==> config.mk <==
export PLATFORM = ihp-sg13g2
export DESIGN_NAME = relm_uart_tx_io
export DESIGN_NICKNAME = d
export VERILOG_FILES = /design/src/rtl/relm_uart_pkg.sv /design/src/rtl/relm_uart_tx_shift.sv /design/src/rtl/relm_uart_tx_io.sv
export SDC_FILE = /design/constraint.sdc
export NUM_CORES = 1
export LEC_CHECK = 0
export BUFFER_PORTS_ARGS = -buffer_cell sg13g2_buf_2
export CAP_MARGIN = 20
export CORE_ASPECT_RATIO = 1.4
export CORE_MARGIN = 20
export CORE_UTILIZATION = 40
export DETAILED_ROUTE_END_ITERATION = 8
export GPL_TIMING_DRIVEN = 0
export REMOVE_ABC_BUFFERS = 1
export SETUP_SLACK_MARGIN = 0.15
export SLEW_MARGIN = 40
export SYNTH_ARGS = -nofsm -noshare
export SYNTH_HDL_FRONTEND = slang
export SYNTH_HIERARCHICAL = 1
export SYNTH_SLANG_ARGS = --single-unit
==> constraint.sdc <==
create_clock -name clk -period 1.6 [get_ports clk]
set_clock_uncertainty 0.2 [all_clocks]
set_input_delay 0.16 -clock clk [delete_from_list [all_inputs] [get_ports clk]]
set_output_delay 0.16 -clock clk [all_outputs]
set_load 0.03 [all_outputs]
==> src/rtl/relm_uart_pkg.sv <==
// relm_uart_pkg: shared state encoding and line levels for the relm UART transmitter
package relm_uart_pkg;
  typedef enum logic [2:0] {IDLE, START, DATA, PARITY, STOP} state_t;
  localparam int DATA_BITS = 8;
  localparam logic IDLE_LVL = 1'b1;
  localparam logic START_LVL = 1'b0;
endpackage

==> src/rtl/relm_uart_tx_shift.sv <==
// relm_uart_tx_shift: frame FSM, baud counter, shift register and registered txd
// Build with RELM_UART_TX_PARITY_EN to insert an even-parity bit before the stop bit.
module relm_uart_tx_shift
  import relm_uart_pkg::*;
#(
  parameter int DIV = 868
) (
  input  logic       clk,
  input  logic       rst,
  input  logic       load,
  input  logic [7:0] data,
  output logic       ready,
  output logic       active,
  output logic       txd
);
  localparam int CW = $clog2(DIV);
  state_t state, state_n;
  logic [CW-1:0] cnt, cnt_n;
  logic [7:0] shift, shift_n;
  logic [2:0] idx, idx_n;
  logic tick, txd_n;
`ifdef RELM_UART_TX_PARITY_EN
  localparam state_t AFTER_DATA = PARITY;
  logic par;
  always_ff @(posedge clk)
    if (rst) par <= 1'b0;
    else if (ready && load) par <= ^data;
`else
  localparam state_t AFTER_DATA = STOP;
`endif
  assign tick = cnt == CW'(DIV - 1);
  assign ready = state == IDLE || (state == STOP && tick);
  assign active = state != IDLE;
  always_comb begin
    state_n = state;
    shift_n = shift;
    idx_n = idx;
    if (ready && load) begin
      state_n = START;
      shift_n = data;
    end else if (tick) begin
      case (state)
        START: begin
          state_n = DATA;
          idx_n = '0;
        end
        DATA: begin
          shift_n = shift >> 1;
          idx_n = idx + 3'd1;
          state_n = idx == 3'(DATA_BITS - 1) ? AFTER_DATA : DATA;
        end
        PARITY: state_n = STOP;
        STOP: state_n = IDLE;
        default: state_n = state;
      endcase
    end
    cnt_n = (state_n != state || state == IDLE || tick) ? '0 : cnt + CW'(1);
    // txd follows the current state one edge later, so each level lasts exactly DIV cycles
    txd_n = state == START ? START_LVL :
            state == DATA ? shift[0] :
`ifdef RELM_UART_TX_PARITY_EN
            state == PARITY ? par :
`endif
            IDLE_LVL;
  end
  always_ff @(posedge clk) begin
    if (rst) begin
      state <= IDLE;
      cnt <= '0;
      shift <= '0;
      idx <= '0;
      txd <= IDLE_LVL;
    end else begin
      state <= state_n;
      cnt <= cnt_n;
      shift <= shift_n;
      idx <= idx_n;
      txd <= txd_n;
    end
  end
endmodule

==> src/rtl/relm_uart_tx_io.sv <==
// relm_uart_tx_io: relm PUSH-channel consumer buffering bytes and sending them as 8N1 frames
// Optional even parity bit when RELM_UART_TX_PARITY_EN is defined.
module relm_uart_tx_io
  import relm_uart_pkg::*;
#(
  parameter int WD  = 32,
  parameter int WAD = 4,
  parameter int DIV = 868
) (
  input  logic        clk,
  input  logic        rst,
  input  logic [WD:0] push_d,
  output logic        push_retry,
  output logic        txd_out,
  output logic        busy_out
);
  logic [7:0] mem [2**WAD];
  logic [WAD:0] wr_ptr, rd_ptr;
  logic full, empty, we, pop, ready, active;
  logic unused_hi;
  assign unused_hi = ^push_d[WD-1:8];
  assign full = wr_ptr[WAD-1:0] == rd_ptr[WAD-1:0] && wr_ptr[WAD] != rd_ptr[WAD];
  assign empty = wr_ptr == rd_ptr;
  // retry comes only from the pointer registers so the core can sample it without its strobe
  assign push_retry = full;
  assign we = push_d[WD] && !full;
  assign pop = ready && !empty;
  always_ff @(posedge clk) begin
    if (rst) begin
      mem <= '{default: '0};
      wr_ptr <= '0;
      rd_ptr <= '0;
      busy_out <= 1'b0;
    end else begin
      if (we) begin
        mem[wr_ptr[WAD-1:0]] <= push_d[7:0];
        wr_ptr <= wr_ptr + (WAD+1)'(1);
      end
      if (pop) rd_ptr <= rd_ptr + (WAD+1)'(1);
      busy_out <= active || !empty;
    end
  end
  relm_uart_tx_shift #(.DIV(DIV)) u_shift (
    .clk(clk),
    .rst(rst),
    .load(!empty),
    .data(mem[rd_ptr[WAD-1:0]]),
    .ready(ready),
    .active(active),
    .txd(txd_out)
  );
endmodule
### Word level (Yosys, flattened, before mapping)

Index checks and enable logic that the tools add are counted.

* flip-flop bits (word level): 164
* bits of input ports: 35
* output and inout port bits: 3
* word-level logic and storage cells: 79

* add/subtract/negate cells: 4
* order comparisons: 3
* eq/ne operators: 10
* multiplexer cells: 16
* bitwise logic cells: 3
* reductions and logical operators: 19

Operators by type and width (count)
* bitwise mux 128 bit: 1
* two-way mux 8 bit: 6
* binary-select mux 8 bit (select 4 bit): 1
* demux 8 bit (select 4 bit): 1
* one-hot mux 3 bit (4 select lines): 1
* adder 10 x 1 -> 10 bit, second input constant: 1
* adder 5 x 1 -> 5 bit, second input constant: 2
* equality test 10 bit, second input constant: 1
* >= comparator 5 bit, second input constant: 2
* NOT 4 -> 5 bit: 2
* two-way mux 3 bit: 3
* equality test 3 x 2 -> 1 bit, second input constant: 2
* equality test 3 bit, second input constant: 2
* one-hot mux 3 bit (2 select lines): 1
* nonzero test 2 bit: 3
* equality test 5 bit: 1
* logical AND 1 bit: 5
* < comparator 5 x 1 -> 1 bit, second input constant: 1
* equality test 4 bit: 1
* logical OR 1 bit: 4
* adder 3 x 1 -> 3 bit, second input constant: 1
* equality test 3 x 1 -> 1 bit, second input constant: 1
* zero test 3 bit: 1
* != test 3 bit: 1
* other kinds (8): 10

### Longest topological paths before layout

Gate-level depths: netlist of the first run.

* depth in word-level cells: 9
* depth in mapped cells: 11
* mapped depth without buffers: 8

### Modules after synthesis

Netlist of the first run, hierarchy kept.

By module, submodules not included
* relm_uart_tx_io: times used 1, cells each 628, area each 13682.4 um^2, seq. area each 6809.4 um^2
* relm_uart_tx_shift: times used 1, cells each 144, area each 2364.2 um^2, seq. area each 1224.7 um^2

### Least setup slack after synthesis of the first run

OpenSTA, ideal clock, no wires.

* path type: register to register
* start: reg rd_ptr[0]
* end: reg u_shift.shift[5]
* library setup time: 131 ps
* arrival time: 1134 ps
* required time: 1269 ps
* path slack: 135 ps
* cell stages (with the launch flop): 8
* path buffers: 3
* period minus slack after synthesis: 1465 ps
* cell sequence: dfrbpq_1 -> buf_2 -> buf_4 -> buf_2 -> mux4_1 -> mux4_1 -> inv_1 -> a221oi_1

* cells in the longest elaborated chain, start to end: 5
* elaborated cells on any way between the ends: 11
* those cells by class: eq/ne (1); mux (4); bitwise (1); reduce/logical (5)

Ends and longest elaborated chain
* start, declared: line relm_uart_tx_io.sv:18 `logic [WAD:0] wr_ptr, rd_ptr;`
* start signal, assigned: line relm_uart_tx_io.sv:39 `if (pop) rd_ptr <= rd_ptr + (WAD+1)'(1);`
* NOT 4 -> 5 bit (not written as such) or equality test 5 bit (tied branches): line relm_uart_tx_io.sv:47, relm_uart_tx_io.sv:23
* binary-select mux 8 bit (select 4 bit) or zero test 1 bit (tied branches): line relm_uart_tx_io.sv:47, relm_uart_tx_io.sv:46
* two-way mux 8 bit (not written as such) or logical AND 1 bit (tied branches): line relm_uart_tx_io.sv:47, relm_uart_tx_shift.sv:38
* two-way mux 8 bit (not written as such) or nonzero test 2 bit (tied branches)
* two-way mux 8 bit or AND reduction 2 bit (tied branches)
* end signal, assigned: line relm_uart_tx_shift.sv:76 `shift <= shift_n;`
* end, declared: line relm_uart_tx_shift.sv:19 `logic [7:0] shift, shift_n;`

Parallel ways exist; a longest one is shown, timed or not. The select of a mux whose other input is x is not followed.
A chain may end at the register's enable or synchronous reset.

### Worst setup path after layout of the first run

* start: reg rd_ptr[1]
* end: reg mem[3] (netlist name)

* cells in the longest elaborated chain, start to end: 4

Ends and longest elaborated chain
* equality test 4 bit: line relm_uart_tx_io.sv:22 `assign full = wr_ptr[WAD-1:0] == rd_ptr[WAD-1:0] && wr_ptr[WAD] != rd_ptr[WAD];`
* logical AND 1 bit: line relm_uart_tx_io.sv:22
* zero test 1 bit: line relm_uart_tx_io.sv:26 `assign we = push_d[WD] && !full;`
* logical AND 1 bit: line relm_uart_tx_io.sv:26
* end signal, assigned by index: line relm_uart_tx_io.sv:36 `mem[wr_ptr[WAD-1:0]] <= push_d[7:0];`
* end, declared: line relm_uart_tx_io.sv:17 `logic [7:0] mem [2**WAD];`

No other way between the ends.

==> results.py, run 1 <==
metrics = {
    "sta": {
        "drv_fanout": 1,
        "post-route-min-period_ps": 1830,
        "worst_slack_ps": -227,
        "fin_hold_ws_ps": 34.3,
        "hold_viol": 0,
        "slew_viol_final": 0,
        "finalCritPeriodShare_pct": 114,
        "max_freq_ghz": 0.547,
        "setup_violations": 146,
        "rsz0062_at_grt": "yes",
        "slew_headroom_pct": 79.2,
        "tightestPinTransition_ps": 522,
    },
    "die": {
        "fp.coreArea_um2": 39000,
        "row_count": 61,
        "die_w_um": 209,
        "die_h_um": 277,
        "start_util_pct": 41.2,
        "die_area_um2": 58000,
        "taps": 0,
        "ios": 38,
    },
    "cells_and_area": {
        "antenna_cells": 0,
        "seqCellArea_um2": 8050,
        "nFillCells": 2038,
        "area_delta_synth_final_pct": 27.4,
        "drive_gt1_share_pct": 15.1,
        "multiInputGateArea_um2": 7210,
        "final_core_util_pct": 52.5,
        "fin_nets": 1111,
    },
    "synthesis": {
        "ys_types": 30,
        "synthFlopType": "dfrbpq_1",
        "synth_commonest_cells": "dfrbpq_1 (164), nor2b_1 (149), mux2_1 (141)",
        "synthCells": 772,
        "ys_seq_area_share_pct": 50.1,
        "synth_most_common_cell": "dfrbpq_1",
        "synth.avg_cell_area_um2": 20.8,
        "ys_seq_elements": 164,
        "synth_area_leaders": "dfrbpq_1 (50%), mux2_1 (16%), mux4_1 (8.8%)",
        "yosys_warnings": 4,
        "synth_top_area_share_pct": 50.1,
        "yosys.area.top_type": "dfrbpq_1",
        "synth_area_um2": 16000,
    },
    "worst_setup_path": {
        "reg2reg_depth": 12,
        "r2r_start": "rd_ptr[1]",
        "path_class": "flip-flop to flip-flop",
        "arrival_ps": 1870,
        "slowest_delay_ps": 180,
        "required_ps": 1650,
        "cp_max_fo": 8,
        "crit_family": "buffers and inverters",
        "cpMaxStageDelayCell": "dfrbpq_2",
        "critPathLaunchType": "flip-flop",
        "timing.critical_path.cells": "buf_8 > buf_16 > buf_8 > xnor2_1 > nand4_1 > buf_2 > buf_8 > buf_16 > o21ai_1 > buf_2 > buf_16 > mux2_1",
        "crit_buf_inv": 8,
        "cp-end-kind": "flip-flop",
        "reg2reg_slack_ps": -230,
        "worst_r2r_endpoint": "mem[3]",
    },
    "global_route": {
        "grt_max_degree": 17,
        "grt_pass1_vias": 6599,
        "antenna_found_initial": 0,
        "grt_usage_pct": 7.20,
        "grt_overflow": 0,
        "grt_first_pass_wirelength_um": 47000,
    },
    "route": {
        "wl_um": 31400,
        "dr.pass1.iters": 5,
        "vias": 6354,
        "first_iter_violations": 412,
        "vias_per_cell": 5.89,
        "post_drt_wl_per_cell_um": 29.2,
        "drc": 0,
        "ant_nets": 0,
    },
    "pwr": {
        "swShare_pct": 19.2,
        "intPower_w": 0.0105,
        "p_clk_share_pct": 33.5,
        "power_w": 0.0131,
        "p_comb_share_pct": 21.6,
        "ir_worst_vdd_mv": 10.7,
        "powerDensity_nw_per_um2": 639,
        "power.leakage_nw": 1320,
        "p_sw_w": 0.00250,
        "power.share.sequential_pct": 44.9,
    },
    "placed_design": {
        "gp_congestion": 0.470,
        "pre_cts_slack_ps": -1780,
        "dp_hpwl_um": 20000,
        "numPortBuffers": 13,
    },
    "min_path": {
        "hp-class": "input port to flip-flop",
        "holdPathStages": 4,
        "min_to": "mem[108]",
        "hp-start": "push_d[4]",
    },
    "run_status": {
        "failed_checks": "max-fanout violations, negative setup slack",
        "status": "complete, but fails checks",
    },
    "clock_tree": {
        "htree_levels": 5,
        "cts_made_buffers": 49,
        "root_buffer": "buf_8",
        "clock_sinks": 164,
        "cts_tree": "done",
        "clk_pin_slew_ps": 30,
        "clock_latency_ps": 370,
        "clockBufferDepth": 3,
    },
    "job": {
        "drv_cap": 0,
    },
}
[worst register-to-register path: stages, from the launching register on]
cell and delay (ps):
dfrbpq_2 180, buf_8 80, buf_16 80, buf_8 80, xnor2_1 120, nand4_1 150
buf_2 130, buf_8 90, buf_16 80, o21ai_1 120, buf_2 140, buf_16 100
mux2_1 160
[routing by layer]
layer / wire length (um) / vias up / part of all wire, % / global-route usage, %
Metal5: 0 / - / 0 / 0
Metal4: 996 / 0 / 3.2 / 0.345
Metal3: 11900 / 122 / 38 / 9.92
Metal2: 18500 / 2955 / 59 / 19.8
Metal1: - / 3277 / - / -
[layout make-up]
class | instances | area share, %
tie cells | 164 | 5.82
multi-input cells | 512 | 35.3
repair buffers | 172 | 11.7
clock inverters | 4 | 0.107
inverters | 13 | 0.382
clock buffers | 49 | 7.36
flip-flops and latches | 164 | 39.4
[stage by stage]
step                      setup TNS (ps)  area (um^2)  cells
final                             -22090        20400   1078
after global routing              -37860        20400   1078
after CTS                         -13470        20000   1060
after detailed placement         -218950        17100    953
after global placement           -371000        16500    866
after floorplan                  -189370        16400    853
[cell families after synthesis]
family / share of synthesized area, %
muxes: 24.7
xor gates and xnor gates: 1.36
and+or+nand+nor: 14.2
AOI/OAI and AO/OA: 3.83
other: 0.0905
buffers and inverters: 5.72
DFF: 50.1
[worst max path at each step]
stage	startpoint	end	depth (start not counted)
after floorplan	rd_ptr[0]	mem[0]	4
after global placement	rd_ptr[0]	mem[3]	4
after detailed placement	rd_ptr[0]	mem[91]	11
after CTS	rd_ptr[0]	push_retry	10
after global routing	rd_ptr[1]	push_retry	9
final	rd_ptr[1]	mem[3]	12
[sequential cells by signal, indices dropped and copies added (netlist names)]
name,flops
u_shift/txd,1
u_shift/idx,3
mem,128
u_shift/shift,8
rd_ptr,5
u_shift/state,3
busy_out,1
u_shift/cnt,10
wr_ptr,5
[power by group through the flow]
stage / Sequential (W) / Combinational, W / Clock (W)
floorplan: 0.00606 / 0.00117 / 0
global placement: 0.00615 / 0.00148 / 0
detailed placement: 0.00590 / 0.00171 / 0
CTS: 0.00586 / 0.00233 / 0.00439
global route: 0.00587 / 0.00296 / 0.00458
finish: 0.00586 / 0.00282 / 0.00437
[repair_timing]
| action | in CTS | in global routing |
|---|---|---|
| gates resized for setup | 100 | 44 |
| endpoints found under the hold margin | 13 | 0 |
| hold buffers | 7 | 0 |
| setup buffers | 47 | 18 |
| setup endpoints to repair | 161 | 161 |
| pin swaps | 33 | 28 |
[cells in the final DEF, fill, tap and decap left out, types with 2 or more instances in the layout]
master,n
nor2_2,2
nand3b_1,4
nand2b_1,7
xnor2_1,8
mux2_1,141
nor3_1,9
o21ai_1,24
inv_1,15
xor2_1,7
and4_1,4
buf_8,64
a21oi_2,19
tiehi,164
nand3_1,5
nor2b_1,148
dfrbpq_1,157
a21oi_1,11
nand2_1,21
a221oi_1,7
dfrbpq_2,7
and2_1,2
dlygate4sd3_1,7
or2_1,5
nand2_2,3
buf_4,10
buf_1,88
buf_2,24
buf_16,28
nand4_1,5
nor4_1,3
nor2_1,34
mux4_1,37
Power figures use the tool's default switching activity.
==> inputs of run 2 (changes only) <==
SETUP_SLACK_MARGIN = 0.3   (was 0.15)
SLEW_MARGIN = 15   (was 40)
clock period = 2.2 ns   (was 1.6 ns; I/O delays follow)
==> run 2 against run 1 <==
The flow finishes with violations (max-fanout violations). Utilization fell by 2.2 points. Power fell by 31%. Combinational power fell by 46%. First-iteration DRC count fell by 4.1%. Setup slack improved by 550 ps. Sequential power fell by 27%. Design area fell by 4.2%. Die area did not move. Critical path type unchanged. Critical endpoint is now mem[22]. Largest cell class unchanged. Largest power group unchanged.
==> results.py, run 2 (synthesized netlist as in run 1, its figures left out) <==
metrics = {
    "sta": {
        "post-route-min-period_ps": 1880,
        "setup_violations": 0,
        "rsz0062_at_grt": "no",
        "slew_viol_final": 0,
        "finalCritPeriodShare_pct": 85.3,
        "hold_viol": 0,
        "drv_fanout": 1,
        "max_freq_ghz": 0.533,
        "slew_headroom_pct": 79.0,
        "tightestPinTransition_ps": 527,
    },
    "die": {
        "fp.coreArea_um2": 39000,
        "die_area_um2": 58000,
        "taps": 0,
        "ios": 38,
        "die_h_um": 277,
        "die_w_um": 209,
        "start_util_pct": 41.2,
        "row_count": 61,
    },
    "global_route": {
        "grt_usage_pct": 7.00,
        "grt_first_pass_wirelength_um": 45600,
        "grt_max_degree": 17,
        "antenna_found_initial": 0,
        "grt_overflow": 0,
        "grt_pass1_vias": 6414,
    },
    "worst_setup_path": {
        "reg2reg_depth": 12,
        "critPathLaunchType": "flip-flop",
        "cp-end-kind": "flip-flop",
        "cp_max_fo": 8,
        "path_class": "flip-flop to flip-flop",
        "required_ps": 2240,
        "arrival_ps": 1920,
    },
    "cells_and_area": {
        "antenna_cells": 0,
        "final_cell_mix": "tiehi (164), dfrbpq_1 (161), nor2b_1 (149)",
        "final_common_cell": "tiehi",
        "top_regs": "mem: 128 flops, u_shift/cnt: 10 flops, u_shift/shift: 8 flops",
        "fin_nets": 1080,
        "multiInputGateArea_um2": 7090,
        "seqCellArea_um2": 8040,
        "design_area_um2": 19600,
        "drive_gt1_share_pct": 11.0,
        "nFillCells": 2119,
        "area_delta_synth_final_pct": 22.0,
        "largest_register": "mem",
        "stdcell_count": 1047,
        "largest_reg_flops": 128,
    },
    "route": {
        "vias": 6110,
        "drc": 0,
        "post_drt_wl_per_cell_um": 28.6,
        "ant_nets": 0,
        "vias_per_cell": 5.84,
        "dr.pass1.iters": 4,
        "wl_um": 29900,
        "first_iter_violations": 395,
    },
    "clock_tree": {
        "clock_sinks": 164,
        "htree_levels": 5,
        "clock_latency_ps": 370,
        "clk_pin_slew_ps": 30,
        "cts_tree": "done",
        "clockBufferDepth": 3,
        "root_buffer": "buf_8",
        "cts_made_buffers": 49,
    },
    "placed_design": {
        "place_area_um2": 17100,
        "numPortBuffers": 13,
        "place_inst": 953,
        "dp_hpwl_um": 20000,
        "gp_congestion": 0.470,
    },
    "min_path": {
        "hp-class": "input port to flip-flop",
        "holdPathStages": 4,
    },
    "pwr": {
        "powerDensity_nw_per_um2": 458,
        "ir_worst_vdd_mv": 2.86,
        "power.leakage_nw": 1340,
    },
    "run_status": {
        "failed_checks": "max-fanout violations",
        "status": "complete, but fails checks",
    },
    "job": {
        "drv_cap": 0,
    },
}
run 2: final cells by class:
| type | instances | share of cell area, % |
|---|---|---|
| Inverter | 13 | 0.361 |
| Multi-Input combinational cell | 512 | 36.2 |
| Clock inverter | 4 | 0.111 |
| Clock buffer | 49 | 7.68 |
| Tie cell | 164 | 6.08 |
| Sequential cell | 164 | 41.1 |
| Timing Repair Buffer | 141 | 8.50 |
run 2: final timing paths:
check,start,endpoint,slack [ps]
min,push_d[5],mem[85],60
max,rd_ptr[0],mem[22],320
min reg2reg,u_shift/shift[3],u_shift/shift[2],100
max reg2reg,rd_ptr[0],mem[22],320
run 2: where the power goes:
group | internal (W) | total [W] | switching [W]
sequential | 0.00421 | 0.00426 | 0.0000474
clock | 0.00216 | 0.00317 | 0.00101
combinational | 0.000899 | 0.00153 | 0.000629
total | 0.00727 | 0.00896 | 0.00169
run 2: through the flow:
step | total power, W | hold slack [ps] | worst slack, ps | utilization (%) | setup TNS [ps]
final | 0.00896 | 59.9 | 322 | 50.3 | 0
after global routing | 0.00921 | 45.8 | 232 | 50.3 | 0
after CTS | 0.00881 | 41.1 | 305 | 49.7 | 0
after detailed placement | 0.00554 | 96.4 | -1180 | 44.0 | -129590
after global placement | 0.00555 | 89.0 | -2160 | 42.3 | -273840
after floorplan | 0.00526 | 72.6 | -848 | - | -100880
run 2: critical path, cell delays in order (launching register included):
cell	delay (ps)
dfrbpq_2	190
buf_8	80
buf_16	70
buf_16	70
buf_16	70
xnor2_1	110
nand4_1	160
buf_2	140
buf_8	100
buf_8	80
o21ai_1	170
buf_8	150
mux2_1	160
run 2: per-layer routing:
metal   GRT usage [%]  vias to the layer above  routed length (um)  part of all wire (%)
Metal1              -                     3209                   -                     -
Metal2           19.3                     2784               17300                    58
Metal3           9.70                      115               11500                    38
Metal4          0.161                        2                1100                   3.7
Metal5              0                        -                   5                 0.017
run 2: what timing repair did:
action,in CTS,in global routing
hold endpoints to repair,8,0
setup buffers,25,10
pin swaps,16,6
setup endpoints to repair,149,90
hold buffers,6,0
gates resized for setup,42,18
==> inputs of run 3 (changes only) <==
SYNTH_HIERARCHICAL = default   (was 1)
clock period = 1.9 ns   (was 2.2 ns; I/O delays follow)
==> run 3 against run 2 <==
The run still ends with max-fanout violations unresolved. Highest routed layer is now Metal4. Critical path depth is the same. Combinational power grew 16%. Hold slack lost 43 ps. Largest cell class unchanged.
==> results.py, run 3 <==
metrics = {
    "worst_setup_path": {
        "arrival_ps": 1860,
        "cp-end-kind": "flip-flop",
        "critPathLaunchType": "flip-flop",
        "required_ps": 1950,
        "path_class": "flip-flop to flip-flop",
        "cp_max_fo": 8,
    },
    "placed_design": {
        "dp_hpwl_um": 22400,
        "place_inst": 1055,
        "numPortBuffers": 13,
        "pre_cts_slack_ps": -822,
        "gp_congestion": 0.456,
    },
    "clock_tree": {
        "cts_made_buffers": 49,
        "htree_levels": 5,
        "clock_latency_ps": 370,
        "clock_sinks": 164,
        "root_buffer": "buf_8",
        "cts_tree": "done",
        "clockBufferDepth": 3,
        "clk_pin_slew_ps": 30,
    },
    "sta": {
        "tightestPinTransition_ps": 317,
        "max_freq_ghz": 0.553,
        "finalCritPeriodShare_pct": 95.2,
        "worst_slack_ps": 91.9,
        "slew_viol_final": 0,
        "rsz0062_at_grt": "yes",
        "post-route-min-period_ps": 1810,
        "drv_fanout": 1,
        "setup_violations": 0,
        "hold_viol": 0,
        "slew_headroom_pct": 87.4,
    },
    "die": {
        "ios": 38,
        "die_h_um": 276,
        "taps": 0,
        "row_count": 61,
        "die_area_um2": 57600,
        "die_w_um": 209,
        "start_util_pct": 41.0,
        "fp.coreArea_um2": 38800,
    },
    "route": {
        "metal2_length_um": 18500,
        "first_iter_violations": 333,
        "post_drt_wl_per_cell_um": 27.1,
        "dr.pass1.iters": 4,
        "vias": 6800,
        "top_layer_used": "Metal4",
        "wl_um": 31500,
        "vias_per_cell": 5.85,
        "drc": 0,
        "wl_metal4_um": 1170,
        "ant_nets": 0,
        "metal3_length_um": 11900,
    },
    "cells_and_area": {
        "fin_nets": 1196,
        "stdcell_count": 1163,
        "final_core_util_pct": 51.9,
        "drive_gt1_share_pct": 17.0,
        "antenna_cells": 0,
        "area_delta_synth_final_pct": 26.6,
        "final_common_cell": "tiehi",
        "final_cell_mix": "tiehi (164), dfrbpq_1 (161), nand2_1 (85)",
        "largest_reg_flops": 128,
        "largest_register": "mem",
        "top_regs": "mem: 128 flops, u_shift.cnt: 10 flops, u_shift.shift: 8 flops",
    },
    "synthesis": {
        "synthFlopType": "dfrbpq_1",
        "synth_most_common_cell": "dfrbpq_1",
        "synth_area_leaders": "dfrbpq_1 (50%), mux2_1 (8.2%), nand2_1 (5.1%)",
        "synthCells": 873,
        "ys_types": 34,
        "ys_seq_elements": 164,
        "synth.avg_cell_area_um2": 18.3,
        "synth_top_area_share_pct": 50.4,
        "synth_area_um2": 15900,
        "ys_seq_area_share_pct": 50.4,
        "synth_commonest_cells": "dfrbpq_1 (164), nand2_1 (112), a21oi_1 (84)",
        "yosys.area.top_type": "dfrbpq_1",
        "yosys_warnings": 1,
    },
    "pwr": {
        "ir_worst_vdd_mv": 23.7,
        "powerDensity_nw_per_um2": 513,
        "power.leakage_nw": 1310,
        "power_w": 0.0104,
    },
    "global_route": {
        "grt_max_degree": 17,
        "antenna_found_initial": 0,
        "grt_pass1_vias": 6776,
        "grt_usage_pct": 7.39,
        "grt_first_pass_wirelength_um": 47900,
        "grt_overflow": 0,
    },
    "job": {
        "drv_cap": 0,
    },
    "run_status": {
        "status": "complete, but fails checks",
        "failed_checks": "max-fanout violations",
    },
    "min_path": {
        "hp-class": "input port to flip-flop",
    },
}
[run 3: cell count changes in the layout (fill, tap and decap cells not counted), sizes merged, moves of 18 or more]
cell,before,now
buf,184,207
nand2b,8,72
mux2,141,72
nor2b,149,15
a21oi,30,85
nand2,24,112
mux4,37,19
and2,2,65
[run 3: logic make-up after synthesis]
family	after synthesis	synth area share, %
AOI/OAI and AO/OA	141	8.40
xor gates and xnor gates	23	2.09
buffers and inverters	99	7.29
DFF	164	50.4
muxes	91	12.7
other	1	0.0455
and+or+nand+nor	354	19.0
[run 3: worst paths after layout]
check | from | end | slack (ps) | cells past startpoint
hold / removal | push_d[0] | mem[16] | 20 | 4
hold reg to reg | mem[22] | mem[22] | 100 | 2
setup reg to reg | rd_ptr[1] | mem[57] | 90 | 12
setup / recovery | rd_ptr[1] | mem[57] | 90 | 12
[run 3: cell type report]
type	instances	area (um^2)
Multi-Input combinational cell	609	6970
Fill cell	2131	18700
Tie cell	164	1190
Sequential cell	164	8040
Clock inverter	4	21.8
Inverter	9	61.7
Timing Repair Buffer	164	2390
Clock buffer	49	1500
[run 3: layer usage]
metal,vias up,GRT usage [%]
Metal5,-,0
Metal4,0,0
Metal3,161,10.3
Metal2,3131,20.1
Metal1,3508,-
[run 3: through the flow]
stage | TNS [ps] | hold WS [ps] | cell area (um^2)
5_1_grt | 0 | 14.2 | 20200
6_report | 0 | 17.1 | 20200
4_1_cts | 0 | 4.24 | 19700
3_3_place_gp | -262210 | 83.3 | 16100
3_5_place_dp | -78120 | 88.3 | 16800
2_1_floorplan | -125610 | 42.7 | 16000
[run 3: timing repair]
item / 4_1_cts / 5_1_grt
setup endpoints to repair: 149 / 146
hold buffers: 6 / 0
setup buffers: 36 / 13
pin swaps: 96 / 20
endpoints found under the hold margin: 15 / 0
resized for setup: 168 / 40
[run 3: where the power goes]
part	internal (W)	switching, W
registers	0.00487	0.0000537
logic	0.00101	0.000755
clock network	0.00250	0.00115
total	0.00839	0.00196
[run 3: critical path, cell delays in order, from the launching register on]
cell,delay (ps)
dfrbpq_2,180
buf_8,80
buf_16,70
xor2_1,120
nor4_2,220
a21oi_2,150
buf_8,110
buf_16,70
buf_8,70
nand3_1,60
buf_8,110
mux2_1,160
and2_1,80
